File: config.mk
export PLATFORM = asap7
export DESIGN_NAME = alu_flag_gen
export DESIGN_NICKNAME = d
export VERILOG_FILES = /design/src/rtl/alu_pkg.sv /design/src/rtl/alu_mul_iter.sv /design/src/rtl/alu_flag_gen.sv
export SDC_FILE = /design/constraint.sdc
export NUM_CORES = 1
export LEC_CHECK = 0
export ABC_CLOCK_PERIOD_IN_PS = 1340
export BUFFER_PORTS_ARGS = -buffer_cell BUFx3_ASAP7_75t_R
export CAP_MARGIN = 10
export CORE_MARGIN = 1.5
export CORE_UTILIZATION = 45
export CORNER = TC
export CTS_CLUSTER_SIZE = 40
export DETAILED_ROUTE_END_ITERATION = 12
export PLACE_DENSITY = 0.79
export SLEW_MARGIN = 20
export SYNTH_ARGS = -nofsm -noshare
export SYNTH_HDL_FRONTEND = slang
export SYNTH_HIERARCHICAL = 1
export SYNTH_MINIMUM_KEEP_SIZE = 0
export SYNTH_SLANG_ARGS = --single-unit
File: constraint.sdc
# times in ps, capacitances in fF
create_clock -name Clk -period 1340 [get_ports Clk]
set_input_delay 67 -clock Clk [delete_from_list [all_inputs] [get_ports Clk]]
set_output_delay 67 -clock Clk [all_outputs]
set_load 10 [all_outputs]
File: src/rtl/alu_pkg.sv
// rtl/alu_pkg.sv - opcodes, flag bit positions and FSM states for alu_flag_gen
package alu_pkg;

    localparam logic [3:0] OP_ADD   = 4'h0;
    localparam logic [3:0] OP_ADC   = 4'h1;
    localparam logic [3:0] OP_SUB   = 4'h2;
    localparam logic [3:0] OP_SBB   = 4'h3;
    localparam logic [3:0] OP_AND   = 4'h4;
    localparam logic [3:0] OP_OR    = 4'h5;
    localparam logic [3:0] OP_XOR   = 4'h6;
    localparam logic [3:0] OP_NOT   = 4'h7;
    localparam logic [3:0] OP_SHL   = 4'h8;
    localparam logic [3:0] OP_SHR   = 4'h9;
    localparam logic [3:0] OP_ROL   = 4'hA;
    localparam logic [3:0] OP_ROR   = 4'hB;
    localparam logic [3:0] OP_INC   = 4'hC;
    localparam logic [3:0] OP_DEC   = 4'hD;
    localparam logic [3:0] OP_MUL   = 4'hE;
    localparam logic [3:0] OP_PASSB = 4'hF;

    localparam int FLG_C = 0;
    localparam int FLG_Z = 1;
    localparam int FLG_S = 2;
    localparam int FLG_V = 3;
    localparam int FLG_P = 4;
    localparam int FLG_H = 5;

    typedef enum logic {
        ST_IDLE = 1'b0,
        ST_MUL  = 1'b1
    } state_e;

endpackage

File: src/rtl/alu_mul_iter.sv
// rtl/alu_mul_iter.sv - W-cycle shift-add multiplier; done_o pulses when product_o is final
module alu_mul_iter #(
    parameter int W = 8
) (
    input  logic           clk_i,
    input  logic           reset_i,
    input  logic           start_i,
    input  logic [W-1:0]   a_i,
    input  logic [W-1:0]   b_i,
    output logic           done_o,
    output logic [2*W-1:0] product_o
);

    localparam int CW = $clog2(W + 1);

    logic [2*W-1:0] acc_q, acc_d;
    logic [2*W-1:0] mcand_q, mcand_d;
    logic [W-1:0]   mplier_q, mplier_d;
    logic [CW-1:0]  cnt_q, cnt_d;
    logic           busy_q, busy_d;
    logic           done_q, done_d;

    always_comb begin
        acc_d    = acc_q;
        mcand_d  = mcand_q;
        mplier_d = mplier_q;
        cnt_d    = cnt_q;
        busy_d   = busy_q;
        done_d   = 1'b0;
        if (start_i && !busy_q) begin
            // The start edge already performs iteration 0 from the raw operands.
            acc_d    = b_i[0] ? {{W{1'b0}}, a_i} : '0;
            mcand_d  = {{(W-1){1'b0}}, a_i, 1'b0};
            mplier_d = b_i >> 1;
            cnt_d    = CW'(W - 1);
            busy_d   = 1'b1;
        end else if (busy_q) begin
            if (mplier_q[0]) begin
                acc_d = acc_q + mcand_q;
            end
            mcand_d  = mcand_q << 1;
            mplier_d = mplier_q >> 1;
            cnt_d    = cnt_q - CW'(1);
            if (cnt_q == CW'(1)) begin
                busy_d = 1'b0;
                done_d = 1'b1;
            end
        end
    end

    always_ff @(posedge clk_i) begin
        if (reset_i) begin
            acc_q    <= '0;
            mcand_q  <= '0;
            mplier_q <= '0;
            cnt_q    <= '0;
            busy_q   <= 1'b0;
            done_q   <= 1'b0;
        end else begin
            acc_q    <= acc_d;
            mcand_q  <= mcand_d;
            mplier_q <= mplier_d;
            cnt_q    <= cnt_d;
            busy_q   <= busy_d;
            done_q   <= done_d;
        end
    end

    assign done_o    = done_q;
    assign product_o = acc_q;

endmodule

File: src/rtl/alu_flag_gen.sv
// rtl/alu_flag_gen.sv - ALU stage producing Result and {2'b00,H,P,V,S,Z,C}; ALU_MUL_EN adds iterative MUL
module alu_flag_gen
    import alu_pkg::*;
#(
    parameter int W = 8
) (
    input  logic         Clk,
    input  logic         Reset,
    input  logic         Start,
    input  logic [3:0]   Op,
    input  logic [W-1:0] A,
    input  logic [W-1:0] B,
    input  logic         Cin,
    output logic         Busy,
    output logic         Done,
    output logic [W-1:0] Result,
    output logic [7:0]   Flags
);

    function automatic logic [7:0] mk_flags(input logic [W-1:0] r, input logic c,
                                            input logic v, input logic h);
        logic [7:0] f;
        f        = '0;
        f[FLG_C] = c;
        f[FLG_Z] = (r == '0);
        f[FLG_S] = r[W-1];
        f[FLG_V] = v;
        f[FLG_P] = ~^r;
        f[FLG_H] = h;
        return f;
    endfunction

    logic [W-1:0] result_q, result_d;
    logic [7:0]   flags_q, flags_d;
    logic         done_q, done_d;

    logic [W-1:0] alu_res;
    logic [7:0]   alu_flags;
    logic [W-1:0] ar_b;
    logic         ar_ci, ar_sub, ar_c, ar_v, ar_h, illegal;
    logic [W:0]   ar_wide;
    logic [4:0]   ar_nib;

    always_comb begin
        ar_b    = B;
        ar_ci   = 1'b0;
        ar_sub  = (Op == OP_SUB) || (Op == OP_SBB) || (Op == OP_DEC);
        illegal = 1'b0;
        if (Op == OP_ADC || Op == OP_SBB) ar_ci = Cin;
        if (Op == OP_INC || Op == OP_DEC) ar_b  = W'(1);

        if (ar_sub) begin
            ar_wide = {1'b0, A} - {1'b0, ar_b} - {{W{1'b0}}, ar_ci};
            ar_nib  = {1'b0, A[3:0]} - {1'b0, ar_b[3:0]} - {4'b0, ar_ci};
            ar_v    = (A[W-1] != ar_b[W-1]) && (ar_wide[W-1] != A[W-1]);
        end else begin
            ar_wide = {1'b0, A} + {1'b0, ar_b} + {{W{1'b0}}, ar_ci};
            ar_nib  = {1'b0, A[3:0]} + {1'b0, ar_b[3:0]} + {4'b0, ar_ci};
            ar_v    = (A[W-1] == ar_b[W-1]) && (ar_wide[W-1] != A[W-1]);
        end
        ar_h = ar_nib[4];
        ar_c = ar_wide[W];

        alu_res = '0;
        case (Op)
            OP_ADD, OP_ADC, OP_SUB, OP_SBB: alu_res = ar_wide[W-1:0];
            OP_INC, OP_DEC: begin
                alu_res = ar_wide[W-1:0];
                ar_c    = Cin;
            end
            OP_AND:   alu_res = A & B;
            OP_OR:    alu_res = A | B;
            OP_XOR:   alu_res = A ^ B;
            OP_NOT:   alu_res = ~A;
            OP_SHL: begin alu_res = {A[W-2:0], 1'b0};   ar_c = A[W-1]; end
            OP_SHR: begin alu_res = {1'b0, A[W-1:1]};   ar_c = A[0];   end
            OP_ROL: begin alu_res = {A[W-2:0], A[W-1]}; ar_c = A[W-1]; end
            OP_ROR: begin alu_res = {A[0], A[W-1:1]};   ar_c = A[0];   end
            OP_PASSB: alu_res = B;
            default:  illegal = 1'b1;
        endcase

        case (Op)
            OP_ADD, OP_ADC, OP_SUB, OP_SBB, OP_INC, OP_DEC:
                alu_flags = mk_flags(alu_res, ar_c, ar_v, ar_h);
            OP_SHL, OP_SHR, OP_ROL, OP_ROR:
                alu_flags = mk_flags(alu_res, ar_c, 1'b0, 1'b0);
            default:
                alu_flags = mk_flags(alu_res, 1'b0, 1'b0, 1'b0);
        endcase
        // An unbuilt or unknown opcode reports all-zero flags, not Z.
        if (illegal) alu_flags = '0;
    end

`ifdef ALU_MUL_EN
    state_e         state_q, state_d;
    logic           mul_start, mul_done, mul_hi_nz;
    logic [2*W-1:0] mul_prod;

    alu_mul_iter #(.W(W)) u_mul (
        .clk_i     (Clk),
        .reset_i   (Reset),
        .start_i   (mul_start),
        .a_i       (A),
        .b_i       (B),
        .done_o    (mul_done),
        .product_o (mul_prod)
    );

    assign mul_hi_nz = |mul_prod[2*W-1:W];

    always_comb begin
        state_d   = state_q;
        result_d  = result_q;
        flags_d   = flags_q;
        done_d    = 1'b0;
        mul_start = 1'b0;
        case (state_q)
            ST_IDLE: begin
                if (Start) begin
                    if (Op == OP_MUL) begin
                        state_d   = ST_MUL;
                        mul_start = 1'b1;
                    end else begin
                        result_d = alu_res;
                        flags_d  = alu_flags;
                        done_d   = 1'b1;
                    end
                end
            end
            ST_MUL: begin
                if (mul_done) begin
                    result_d = mul_prod[W-1:0];
                    flags_d  = mk_flags(mul_prod[W-1:0], mul_hi_nz, mul_hi_nz, 1'b0);
                    done_d   = 1'b1;
                    state_d  = ST_IDLE;
                end
            end
            default: state_d = ST_IDLE;
        endcase
    end

    always_ff @(posedge Clk) begin
        if (Reset) state_q <= ST_IDLE;
        else       state_q <= state_d;
    end

    assign Busy = (state_q == ST_MUL);
`else
    always_comb begin
        result_d = result_q;
        flags_d  = flags_q;
        done_d   = 1'b0;
        if (Start) begin
            result_d = alu_res;
            flags_d  = alu_flags;
            done_d   = 1'b1;
        end
    end

    assign Busy = 1'b0;
`endif

    always_ff @(posedge Clk) begin
        if (Reset) begin
            result_q <= '0;
            flags_q  <= '0;
            done_q   <= 1'b0;
        end else begin
            result_q <= result_d;
            flags_q  <= flags_d;
            done_q   <= done_d;
        end
    end

    assign Done   = done_q;
    assign Result = result_q;
    assign Flags  = flags_q;

endmodule

-- Word-level counts from Yosys, hierarchy flattened
Index checks and enable logic that the tools add are counted.
- register bits after elaboration: 17
- word-level logic and storage cells: 58
- bitwise logic cells: 4
- eq/ne operators: 18
- reductions and logical operators: 15
- multiplexer cells: 10
- add/subtract/negate cells: 8
- operators with widths (kind ; number):
    $pmux W8 S10 ; 1
    $eq A4 B4 Y1 const B ; 7
    $eq A4 B3 Y1 const B ; 4
    $mux W8 ; 2
    $reduce_or A15 Y1 ; 1
    $pmux W6 S2 ; 1
    $add A8 B8 Y9 ; 1
    $add A9 B1 Y9 ; 1
    $mux W9 ; 1
    $sub A8 B8 Y9 ; 1
    $sub A9 B1 Y9 ; 1
    $and A8 B8 Y8 ; 1
    $eq A4 B2 Y1 const B ; 2
    $logic_not A8 Y1 ; 1
    $not A8 Y8 ; 1
    $or A8 B8 Y8 ; 1
    $reduce_xnor A8 Y1 ; 1
    $xor A8 B8 Y8 ; 1
    $reduce_or A2 Y1 ; 3
    $reduce_or A6 Y1 ; 1
    $add A4 B4 Y5 ; 1
    $add A5 B1 Y5 ; 1
    $mux W5 ; 1
    $sub A4 B4 Y5 ; 1
    10 further kinds ; 18

-- Longest topological paths before layout
Gate-level depths: netlist of the first run.
- word-level depth: 10
- gate-level depth with buffers: 17
- depth with buffers taken out: 16

-- Worst setup path before layout of the first run
No wires, ideal clock.
- path kind: input to register
- start point: input Op[0]
- end point: register flags_q[4] (netlist: Flags[4])
- arrival: 559.7 ps
- library setup time: 20.8 ps
- path slack: 759.5 ps
- data required time: 1319.2 ps
- stages on the path: 17
- path buffers: 2
- cell sequence: BUFx6f BUFx2 AND3x1 FAx1 INVx1 FAx1 OR4x1 NAND3x1 AOI211x1 NOR2x1 FAx1 AO21x1 OR3x1 AND3x2 OR3x1 NAND3x1 AO32x1
- longest elaborated chain between the ends: 10
- elaborated cells on any way between the ends: 32
- those cells by class: 4 x add/sub; 14 x eq/ne; 6 x mux; 8 x reduce/logical
- RTL lines (item ; RTL line ; source):
    start: declaration ; alu_flag_gen.sv:10 ; input logic [3:0] Op,
    $eq A4 B4 Y1, on equally long branches ; -- ;
    $logic_or A1 B1 Y1 ; alu_flag_gen.sv:50 ; if (Op == OP_INC || Op == OP_DEC) ar_b = W'(1);
    $mux W8 ; alu_flag_gen.sv:50 ;
    $add A8 B8 Y9 / $sub A8 B8 Y9 (equally long branches) ; alu_flag_gen.sv:57, alu_flag_gen.sv:53 ;
    $add A9 B1 Y9 / $sub A9 B1 Y9 (equally long branches) ; alu_flag_gen.sv:57, alu_flag_gen.sv:53 ;
    $mux W9 ; alu_flag_gen.sv:52 ; if (ar_sub) begin
    $pmux W8 S10 ; alu_flag_gen.sv:65 ; case (Op)
    $reduce_xnor A8 Y1 ; alu_flag_gen.sv:28 ; f[FLG_P] = ~^r;
    $pmux W6 S2 ; alu_flag_gen.sv:83 ; case (Op)
    $mux W8 (*) ; alu_flag_gen.sv:92 ; if (illegal) alu_flags = '0;
    end signal: assignment ; alu_flag_gen.sv:171 ; flags_q <= flags_d;
    end: declaration ; alu_flag_gen.sv:34 ; logic [7:0] flags_q, flags_d;
Every way passes the cells marked *; elsewhere a longest branch is shown, timed or not.
A chain may end at the register's enable or synchronous reset.

-- Final worst setup path of the first run
- start point: input Op[1]
- end point: register flags_q[4] (netlist: Flags[4])
The elaborated chain is that of the path after synthesis.

==> results.json, run 1 <==
{
  "ys.flop_type": "DFFHQNx1",
  "crit_path_max_incr_delay_ps": 66,
  "routed_wl_um": 843,
  "path_cells": "BUFx3, INVx1, AO21x1, FAx1, INVx1, FAx1, OR4x1, NAND3x1, AOI211x1, NOR2x1, FAx1, AO21x1, OR3x1, AND3x2, OR3x1, AO21x1, AO32x1",
  "finalCritPeriodShare_pct": 45.90,
  "finalSetupTns_ps": 0,
  "skew_ps": 0,
  "ant_nets": 0,
  "fin_util_pct": 50.49,
  "grt_max_degree": 22,
  "grt_setup_unrepaired": "no",
  "fmax_ghz": 1.626,
  "die_w_um": 12.16,
  "ys_ff_latch": 14,
  "dr.pass1.iters": 3,
  "p_per_area_mw_per_mm2": 1601,
  "cp.required_ps": 1377,
  "wl_per_cell_um": 1.979,
  "worst_slew_pin_slew_ps": 98.43,
  "cts_setup_buffers": 0,
  "cts_tree": "done",
  "cts.repair.resized": 0,
  "via_per_inst": 7.469,
  "fin_area_um2": 41.06,
  "hold_viol_final": 0,
  "fin_ws_ps": 724.9,
  "synth.lib_cells_used.distinct": 47,
  "ys_top_cells_by_area": "DFFHQNx1 (11%), OA21x2 (7.0%), AO21x1 (7.0%)",
  "ys_seq_area_share_pct": 10.82,
  "ys_top_cells_by_count": "INVx1 (35), AO21x1 (30), AND2x2 (26), OA21x2 (26)",
  "clock-sinks": 14,
  "vias": 3182,
  "synth-async-reset-ratio_pct": 0,
  "period_needed_ps": 615.1,
  "p_leak_nw": 33.63,
  "yosysMostFrequentCell": "INVx1",
  "drcViolationCount": 0,
  "syn-instance-count": 340,
  "grtUsageTotal_pct": 6.661,
  "htreeDepth": 1,
  "setup_viol": 0,
  "crit-reg2reg-launch": "Flags[3]",
  "hold_buffers": 0,
  "cts.clk_slew.worst_paths_ps": 24,
  "drv_cap": 0,
  "synth_top_area_cell": "DFFHQNx1",
  "hp-class": "reg -> reg",
  "stdcell_count": 426,
  "post-dp-hpwl_um": 689.5,
  "arrival_ps": 652,
  "outcome": "finished, final reports clean",
  "dieArea_um2": 147.8,
  "grt_remaining_overflow": 0,
  "clkLatencyLatePin_ps": 41,
  "gp_congestion": 0.5525,
  "start_util_pct": 46.40,
  "hold_start": "Result[5]",
  "startpoint_type": "primary input",
  "yosysTopAreaCellShare_pct": 10.82,
  "finalNetCount": 389,
  "slowest_stage": "FAx1",
  "ioPinCount": 42,
  "peakVddDrop_uv": 535.1,
  "grt_pass1_vias": 2811,
  "rows": 33,
  "dp.cells": 422,
  "placed_area_um2": 40.72,
  "syn_area_per_cell_um2": 0.1110,
  "core_area_um2": 81.31,
  "clk_path_buf_depth": 2,
  "end_kind": "flip-flop",
  "fillers": 470,
  "drive_gt1_share_pct": 43.06,
  "num_antenna_cells": 0,
  "worstSetupPathType": "in -> reg",
  "grt_first_pass_wirelength_um": 1349,
  "root_buffer": "BUFx2",
  "startpoint": "Op[1]",
  "dp_worst_setup_slack_ps": 687.6,
  "yosys_warnings": 32,
  "portBuffers": 38,
  "first_iter_violations": 96,
  "syn_area_um2": 37.73,
  "syn2layout_area_growth_pct": 8.810,
  "drv_slew": 0,
  "relSlewSlack_pct": 69.24,
  "cts-buffers-inserted": 3,
  "die_h_um": 12.16,
  "crit_fanout": 21
}
routing by layer:
layer	wire length (um)	vias up	global-route usage, %
M6	0	0	0
M1	-	1252	-
M7	0	-	0
M3	400	216	13.00
M2	326	1697	16.40
M4	98	17	1.631
M5	17	0	1.129
cell type report:
cell class / instances / area, um^2 / share of cell area, %
timing repair buffer: 38 / 3.324 / 8.097
clock buffer: 4 / 0.3353 / 0.8168
inverter: 37 / 1.662 / 4.048
tie: 3 / 0.1312 / 0.3196
tap: 66 / 1.925 / 4.687
sequential: 14 / 4.082 / 9.943
multi-input combinational: 264 / 29.60 / 72.09
stage by stage:
| step | hold WS [ps] | power [mW] |
|---|---|---|
| 6_report | 52.02 | 0.06574 |
| 5_1_grt | 53.34 | 0.06786 |
| 4_1_cts | 52.18 | 0.06565 |
| 3_5_place_dp | 52.49 | 0.05856 |
| 3_3_place_gp | 52.24 | 0.05812 |
| 2_1_floorplan | 50.56 | 0.05326 |
layout by cell type, fill, tap and decap left out, types with 2 or more instances in the layout:
master	Yosys	final
NAND2x2	3	3
NAND3x1	3	3
AND2x2	26	26
NAND2x1	14	14
MAJx2	5	5
NOR2x1	9	9
AOI221x1	2	2
OR2x2	11	11
TIELOx1	1	3
AOI211x1	3	3
FAx1	4	4
OR3x1	16	16
OAI21x1	5	5
OA21x2	26	26
AO21x1	30	30
INVx1	35	35
NOR3x1	3	3
AO32x1	8	8
AND2x4	3	3
AO22x1	4	4
AND4x1	12	12
DFFHQNx1	14	14
OA211x2	10	10
AND3x1	14	14
OAI22x1	6	6
AOI21x1	4	4
BUFx2	13	3
BUFx3	3	38
OR4x1	6	6
AO222x2	2	2
XNOR2x2	16	16
AO221x1	8	8
cells by family (layout without fill, tap and decap cells):
kind of cell,Yosys count,in the layout,synth area share [%]
simple gates,124,124,31.76
compound gates,113,113,35.09
buf+inv,61,79,10.63
xor+xnor,18,18,7.689
flops,14,14,10.82
fa+ha+maj,9,9,3.903
other cells,1,3,0.1159
registers in the layout, summed over array words and instances, names as in the netlist:
name    cells
Done        1
Flags       6
Result      7
final timing paths:
kind / to / slack (ps) / cells past startpoint
worst max-delay path: Flags[4] / 725 / 17
worst min-delay path: Result[5] / 52 / 1
worst max register to register: Flags[3] / 1236 / 2
worst min register to register: Result[5] / 52 / 1
power by group:
part,switching [mW],total [mW],internal [mW]
Clock,0.00379,0.00745,0.00366
Sequential,0.000451,0.0143,0.0139
Combinational,0.0245,0.0440,0.0195
Total,0.0287,0.0657,0.0370
worst max-delay path, delay by kind of cell:
family | cells | cell delay [ps]
adder cells (fa/ha/maj) | 3 | 129
AO/OA/AOI/OAI | 5 | 154
AND/OR/NAND/NOR | 6 | 183
buffers and inverters | 3 | 114
No activity file was read; power rests on OpenSTA's default activity.
==> run 2: changes to the inputs <==
- ABC_CLOCK_PERIOD_IN_PS: 1340 -> 620
- clock period: 1340 -> 620 ps (I/O delays scaled with it)
==> run 2 against run 1 <==
Sequential share of layout area about the same. Clock power rose by 120%. Register-to-register slack worse by 720 ps. Final cell count increased by 0.47%. Via count is essentially flat. Global-route usage about the same. Critical path depth unchanged. Routed wire length grew 0.36%. First-iteration DRC count grew 4.2%.
==> results.json, run 2 (same netlist as run 1, synthesis figures left out) <==
{
  "first_iter_violations": 100,
  "hold_viol_final": 0,
  "cts_setup_buffers": 0,
  "final_common_cell": "BUFx3",
  "ff_latch_area_um2": 4.082,
  "relSlewSlack_pct": 68.09,
  "drcViolationCount": 0,
  "gp_congestion": 0.5654,
  "via_per_inst": 7.432,
  "outcome": "finished, final reports clean",
  "end_kind": "flip-flop",
  "clk_path_buf_depth": 2,
  "grt_setup_unrepaired": "no",
  "period_needed_ps": 538.1,
  "use_m4_pct": 1.310,
  "dieArea_um2": 147.8,
  "multiInputGateArea_um2": 29.60,
  "grt_remaining_overflow": 0,
  "clkLatencyLatePin_ps": 42,
  "clock-sinks": 14,
  "arrival_ps": 576,
  "finalNetCount": 391,
  "p_leak_nw": 33.83,
  "worst_slew_pin_slew_ps": 102.1,
  "skew_ps": 0,
  "core_area_um2": 81.31,
  "finalSetupTns_ps": 0,
  "cts_tree": "done",
  "use_m2_pct": 16.38,
  "fmax_ghz": 1.859,
  "grt_max_degree": 21,
  "routed_wl_um": 846,
  "fin_ws_ps": 81.94,
  "drive_gt1_share_pct": 43.37,
  "htreeDepth": 1,
  "die_h_um": 12.16,
  "wl_per_cell_um": 1.977,
  "cts-buffers-inserted": 3,
  "grt_pass1_vias": 2869,
  "rows": 33,
  "ioPinCount": 42,
  "num_antenna_cells": 0,
  "syn2layout_area_growth_pct": 9.274,
  "hp-class": "in -> reg",
  "fin_util_pct": 50.71,
  "most-common-layout-cells": "BUFx3 (40), INVx1 (35), AO21x1 (30)",
  "power_mw": 0.1424,
  "cts.repair.resized": 0,
  "crit_fanout": 10,
  "post-dp-hpwl_um": 700.9,
  "grtUsageTotal_pct": 6.665,
  "drv_cap": 0,
  "grt_first_pass_wirelength_um": 1364,
  "largest_reg_flops": 7,
  "use_m3_pct": 13.12,
  "cp.required_ps": 658,
  "hold_buffers": 0,
  "portBuffers": 38,
  "worstSetupPathType": "in -> reg",
  "start_util_pct": 46.40,
  "top_usage_layer": "M2",
  "vias": 3181,
  "die_w_um": 12.16,
  "p_per_area_mw_per_mm2": 3455,
  "peakVddDrop_uv": 1163,
  "root_buffer": "BUFx2",
  "cts.clk_slew.worst_paths_ps": 24,
  "fillers": 466,
  "dr.pass1.iters": 4,
  "setup_viol": 0,
  "finalCritPeriodShare_pct": 86.78,
  "ant_nets": 0,
  "drv_slew": 0,
  "startpoint_type": "primary input",
  "dp_worst_setup_slack_ps": 41.36
}
-- run 2: layout make-up --
class / count / area share [%]
Inverter: 37 / 4.031
Multi-Input combinational cell: 264 / 71.78
Sequential cell: 14 / 9.901
Tap cell: 66 / 4.668
Timing Repair Buffer: 40 / 8.487
Clock buffer: 4 / 0.8133
Tie cell: 3 / 0.3182
-- run 2: per-stage QoR --
stage,hold slack [ps],std cells,cell area (um^2)
final,15.85,428,41.23
after global routing,15.87,428,41.23
after CTS,15.73,428,41.23
after detailed placement,52.28,424,40.90
after global placement,52.20,424,40.90
after floorplan,46.39,342,37.82
-- run 2: power breakdown --
| part | switching [mW] | leakage, nW | internal, mW |
|---|---|---|---|
| clock | 0.00826 | 0.341 | 0.00790 |
| sequential | 0.00101 | 3.13 | 0.0300 |
| combinational | 0.0530 | 30.4 | 0.0423 |
| total | 0.0622 | 33.8 | 0.0802 |
-- run 2: final timing paths --
kind             start         to  slack [ps]  cells past startpoint
max              Op[3]   Flags[4]          82                     17
min              Reset   Flags[5]          16                      3
max reg2reg   Flags[3]   Flags[3]         515                      2
min reg2reg  Result[5]  Result[5]          52                      1
-- run 2: routing by layer --
| metal | vias up | wire [um] | share of wire, % |
|---|---|---|---|
| M5 | 0 | 17 | 2.0 |
| M2 | 1686 | 329 | 39 |
| M4 | 13 | 98 | 12 |
| M1 | 1257 | - | - |
| M3 | 225 | 401 | 47 |
| M6 | 0 | 0 | 0 |
| M7 | - | 0 | 0 |
-- run 2: worst max-delay path, cell delays in order --
cell      delay (ps)
BUFx3             24
AND2x4            32
AO21x1            31
FAx1              32
INVx1             28
FAx1              31
OR4x1             44
NAND3x1           18
AOI211x1          28
NOR2x1            21
FAx1              67
AO21x1            34
OR3x1             39
AND3x2            25
OR3x1             35
AO21x1            25
AO32x1            29
==> run 3: changes to the inputs <==
- CTS_BUF_LIST: unset -> BUFx8_ASAP7_75t_R BUFx16f_ASAP7_75t_R
- HOLD_SLACK_MARGIN: unset -> 3.0
- REMOVE_ABC_BUFFERS: unset -> 1
==> run 3 against run 2 <==
Worst setup slack better by 1.4 ps. Die area unchanged. Fmax up 0.26%. Sequential power up 1%. Largest cell class unchanged. Total power up 10%. Via count down 0.13%. Global-route usage about the same. Final area up 0.88%. Utilization up 0.45 points. Largest power group unchanged.
==> results.json, run 3 (same netlist as run 1, synthesis figures left out) <==
{
  "peakVddDrop_uv": 1726,
  "num_antenna_cells": 0,
  "internal_power_mw": 0.09445,
  "root_buffer": "BUFx8",
  "outcome": "finished, final reports clean",
  "ff_latch_area_um2": 4.082,
  "skew_ps": 0,
  "dp_worst_setup_slack_ps": 43.31,
  "grt_setup_unrepaired": "no",
  "power_frac_clock_pct": 19.4,
  "syn2layout_area_growth_pct": 10.24,
  "grt_max_degree": 21,
  "startpoint_type": "primary input",
  "start_util_pct": 46.40,
  "ant_nets": 0,
  "clkLatencyLatePin_ps": 43,
  "cts.clk_slew.worst_paths_ps": 12,
  "p_leak_nw": 34.45,
  "rows": 33,
  "dr.pass1.iters": 4,
  "vias": 3177,
  "finalNetCount": 391,
  "grt_pass1_vias": 2847,
  "routed_wl_um": 837,
  "cts.repair.resized": 0,
  "post-dp-hpwl_um": 690.5,
  "hold_buffers": 0,
  "multiInputGateArea_um2": 29.60,
  "crit-reg2reg-launch": "Flags[3]",
  "p_per_area_mw_per_mm2": 3776,
  "relSlewSlack_pct": 68.85,
  "crit_fanout": 10,
  "most-common-layout-cells": "BUFx3 (40), INVx1 (35), AO21x1 (30)",
  "drcViolationCount": 0,
  "cts_tree": "done",
  "cts_setup_buffers": 0,
  "gp_congestion": 0.5264,
  "cp.required_ps": 658,
  "grt_remaining_overflow": 0,
  "ff2ff_setup_slack_ps": 519,
  "largest_reg_flops": 7,
  "fmax_ghz": 1.863,
  "finalCritPeriodShare_pct": 86.56,
  "fillers": 442,
  "swShare_pct": 39.85,
  "die_w_um": 12.16,
  "worst_slew_pin_slew_ps": 99.69,
  "r2r_cells": 2,
  "final_common_cell": "BUFx3",
  "fin_ws_ps": 83.33,
  "period_needed_ps": 536.7,
  "die_h_um": 12.16,
  "clk_path_buf_depth": 2,
  "p_sw_mw": 0.06260,
  "worst_r2r_endpoint": "Flags[3]",
  "worstSetupPathType": "in -> reg",
  "hold_start": "Reset",
  "first_iter_violations": 124,
  "drv_slew": 0,
  "arrival_ps": 575,
  "power_frac_comb_pct": 60.6,
  "wl_per_cell_um": 1.956,
  "grt_first_pass_wirelength_um": 1366,
  "via_per_inst": 7.423,
  "hp-class": "in -> reg",
  "dieArea_um2": 147.8,
  "portBuffers": 38,
  "finalSetupTns_ps": 0,
  "seqPwrFrac_pct": 20.0,
  "hold_depth": 3,
  "core_area_um2": 81.31,
  "setup_viol": 0,
  "end_kind": "flip-flop",
  "ioPinCount": 42,
  "drv_cap": 0,
  "drive_gt1_share_pct": 43.37,
  "hold_viol_final": 0,
  "clock-sinks": 14,
  "min_to": "Flags[5]",
  "grtUsageTotal_pct": 6.715,
  "htreeDepth": 1,
  "cts-buffers-inserted": 3
}
## run 3: cell count changes in the layout (fill, tap and decap cells not counted)
cell and change:
BUFx4f -1, BUFx2 -3, BUFx8 +4
## run 3: metal layers
| layer | part of all wire [%] | routed length (um) | track usage [%] | vias to the layer above |
|---|---|---|---|---|
| M7 | 0 | 0 | 0 | - |
| M6 | 0 | 0 | 0 | 0 |
| M5 | 1.7 | 14 | 1.019 | 0 |
| M4 | 13 | 108 | 1.551 | 14 |
| M3 | 48 | 398 | 13.14 | 239 |
| M2 | 38 | 315 | 16.67 | 1668 |
| M1 | - | - | - | 1256 |
## run 3: through the flow
step           instances  utilization [%]  power [mW]  hold WS (ps)  area, um^2
2_1_floorplan        318                -      0.1079         46.39       35.47
3_3_place_gp         424            50.30      0.1258         52.21       40.90
3_5_place_dp         424            50.30      0.1268         52.59       40.90
4_1_cts              428            51.16      0.1570         17.73       41.60
5_1_grt              428            51.16      0.1620         19.66       41.60
6_report             428            51.16      0.1571         17.73       41.60
## run 3: how the worst max path moves through the flow
stage                     cells after the start  slack [ps]       end   from
after global placement                       17          53  Flags[4]  Op[3]
after floorplan                              16          83  Flags[4]  Op[1]
after CTS                                    17          89  Flags[4]  Op[3]
after detailed placement                     17          43  Flags[4]  Op[3]
final                                        17          83  Flags[4]  Op[3]
after global routing                         17          64  Flags[4]  Op[3]
## run 3: power by group through the flow
stage                     Sequential, mW  Combinational (mW)  Clock, mW
final                             0.0314              0.0952     0.0305
after global routing              0.0315              0.0987     0.0318
after CTS                         0.0314              0.0948     0.0307
after detailed placement          0.0322              0.0947          0
after global placement            0.0321              0.0937          0
after floorplan                   0.0320              0.0758          0
## run 3: layout make-up
type                    count  area share (%)
flip-flops and latches     14           9.814
well taps                  66           4.627
inverters                  37           3.996
repair buffers             40           8.412
tie cells                   3          0.3155
clock buffers               4           1.682
multi-input cells         264           71.15
## run 3: worst max-delay path, cell delays in order
cell and delay, ps:
BUFx3 24, AND2x4 31, AO21x1 32, FAx1 32, INVx1 28, FAx1 31
OR4x1 44, NAND3x1 18, AOI211x1 27, NOR2x1 20, FAx1 67, AO21x1 34
OR3x1 40, AND3x2 25, OR3x1 35, AO21x1 24, AO32x1 29
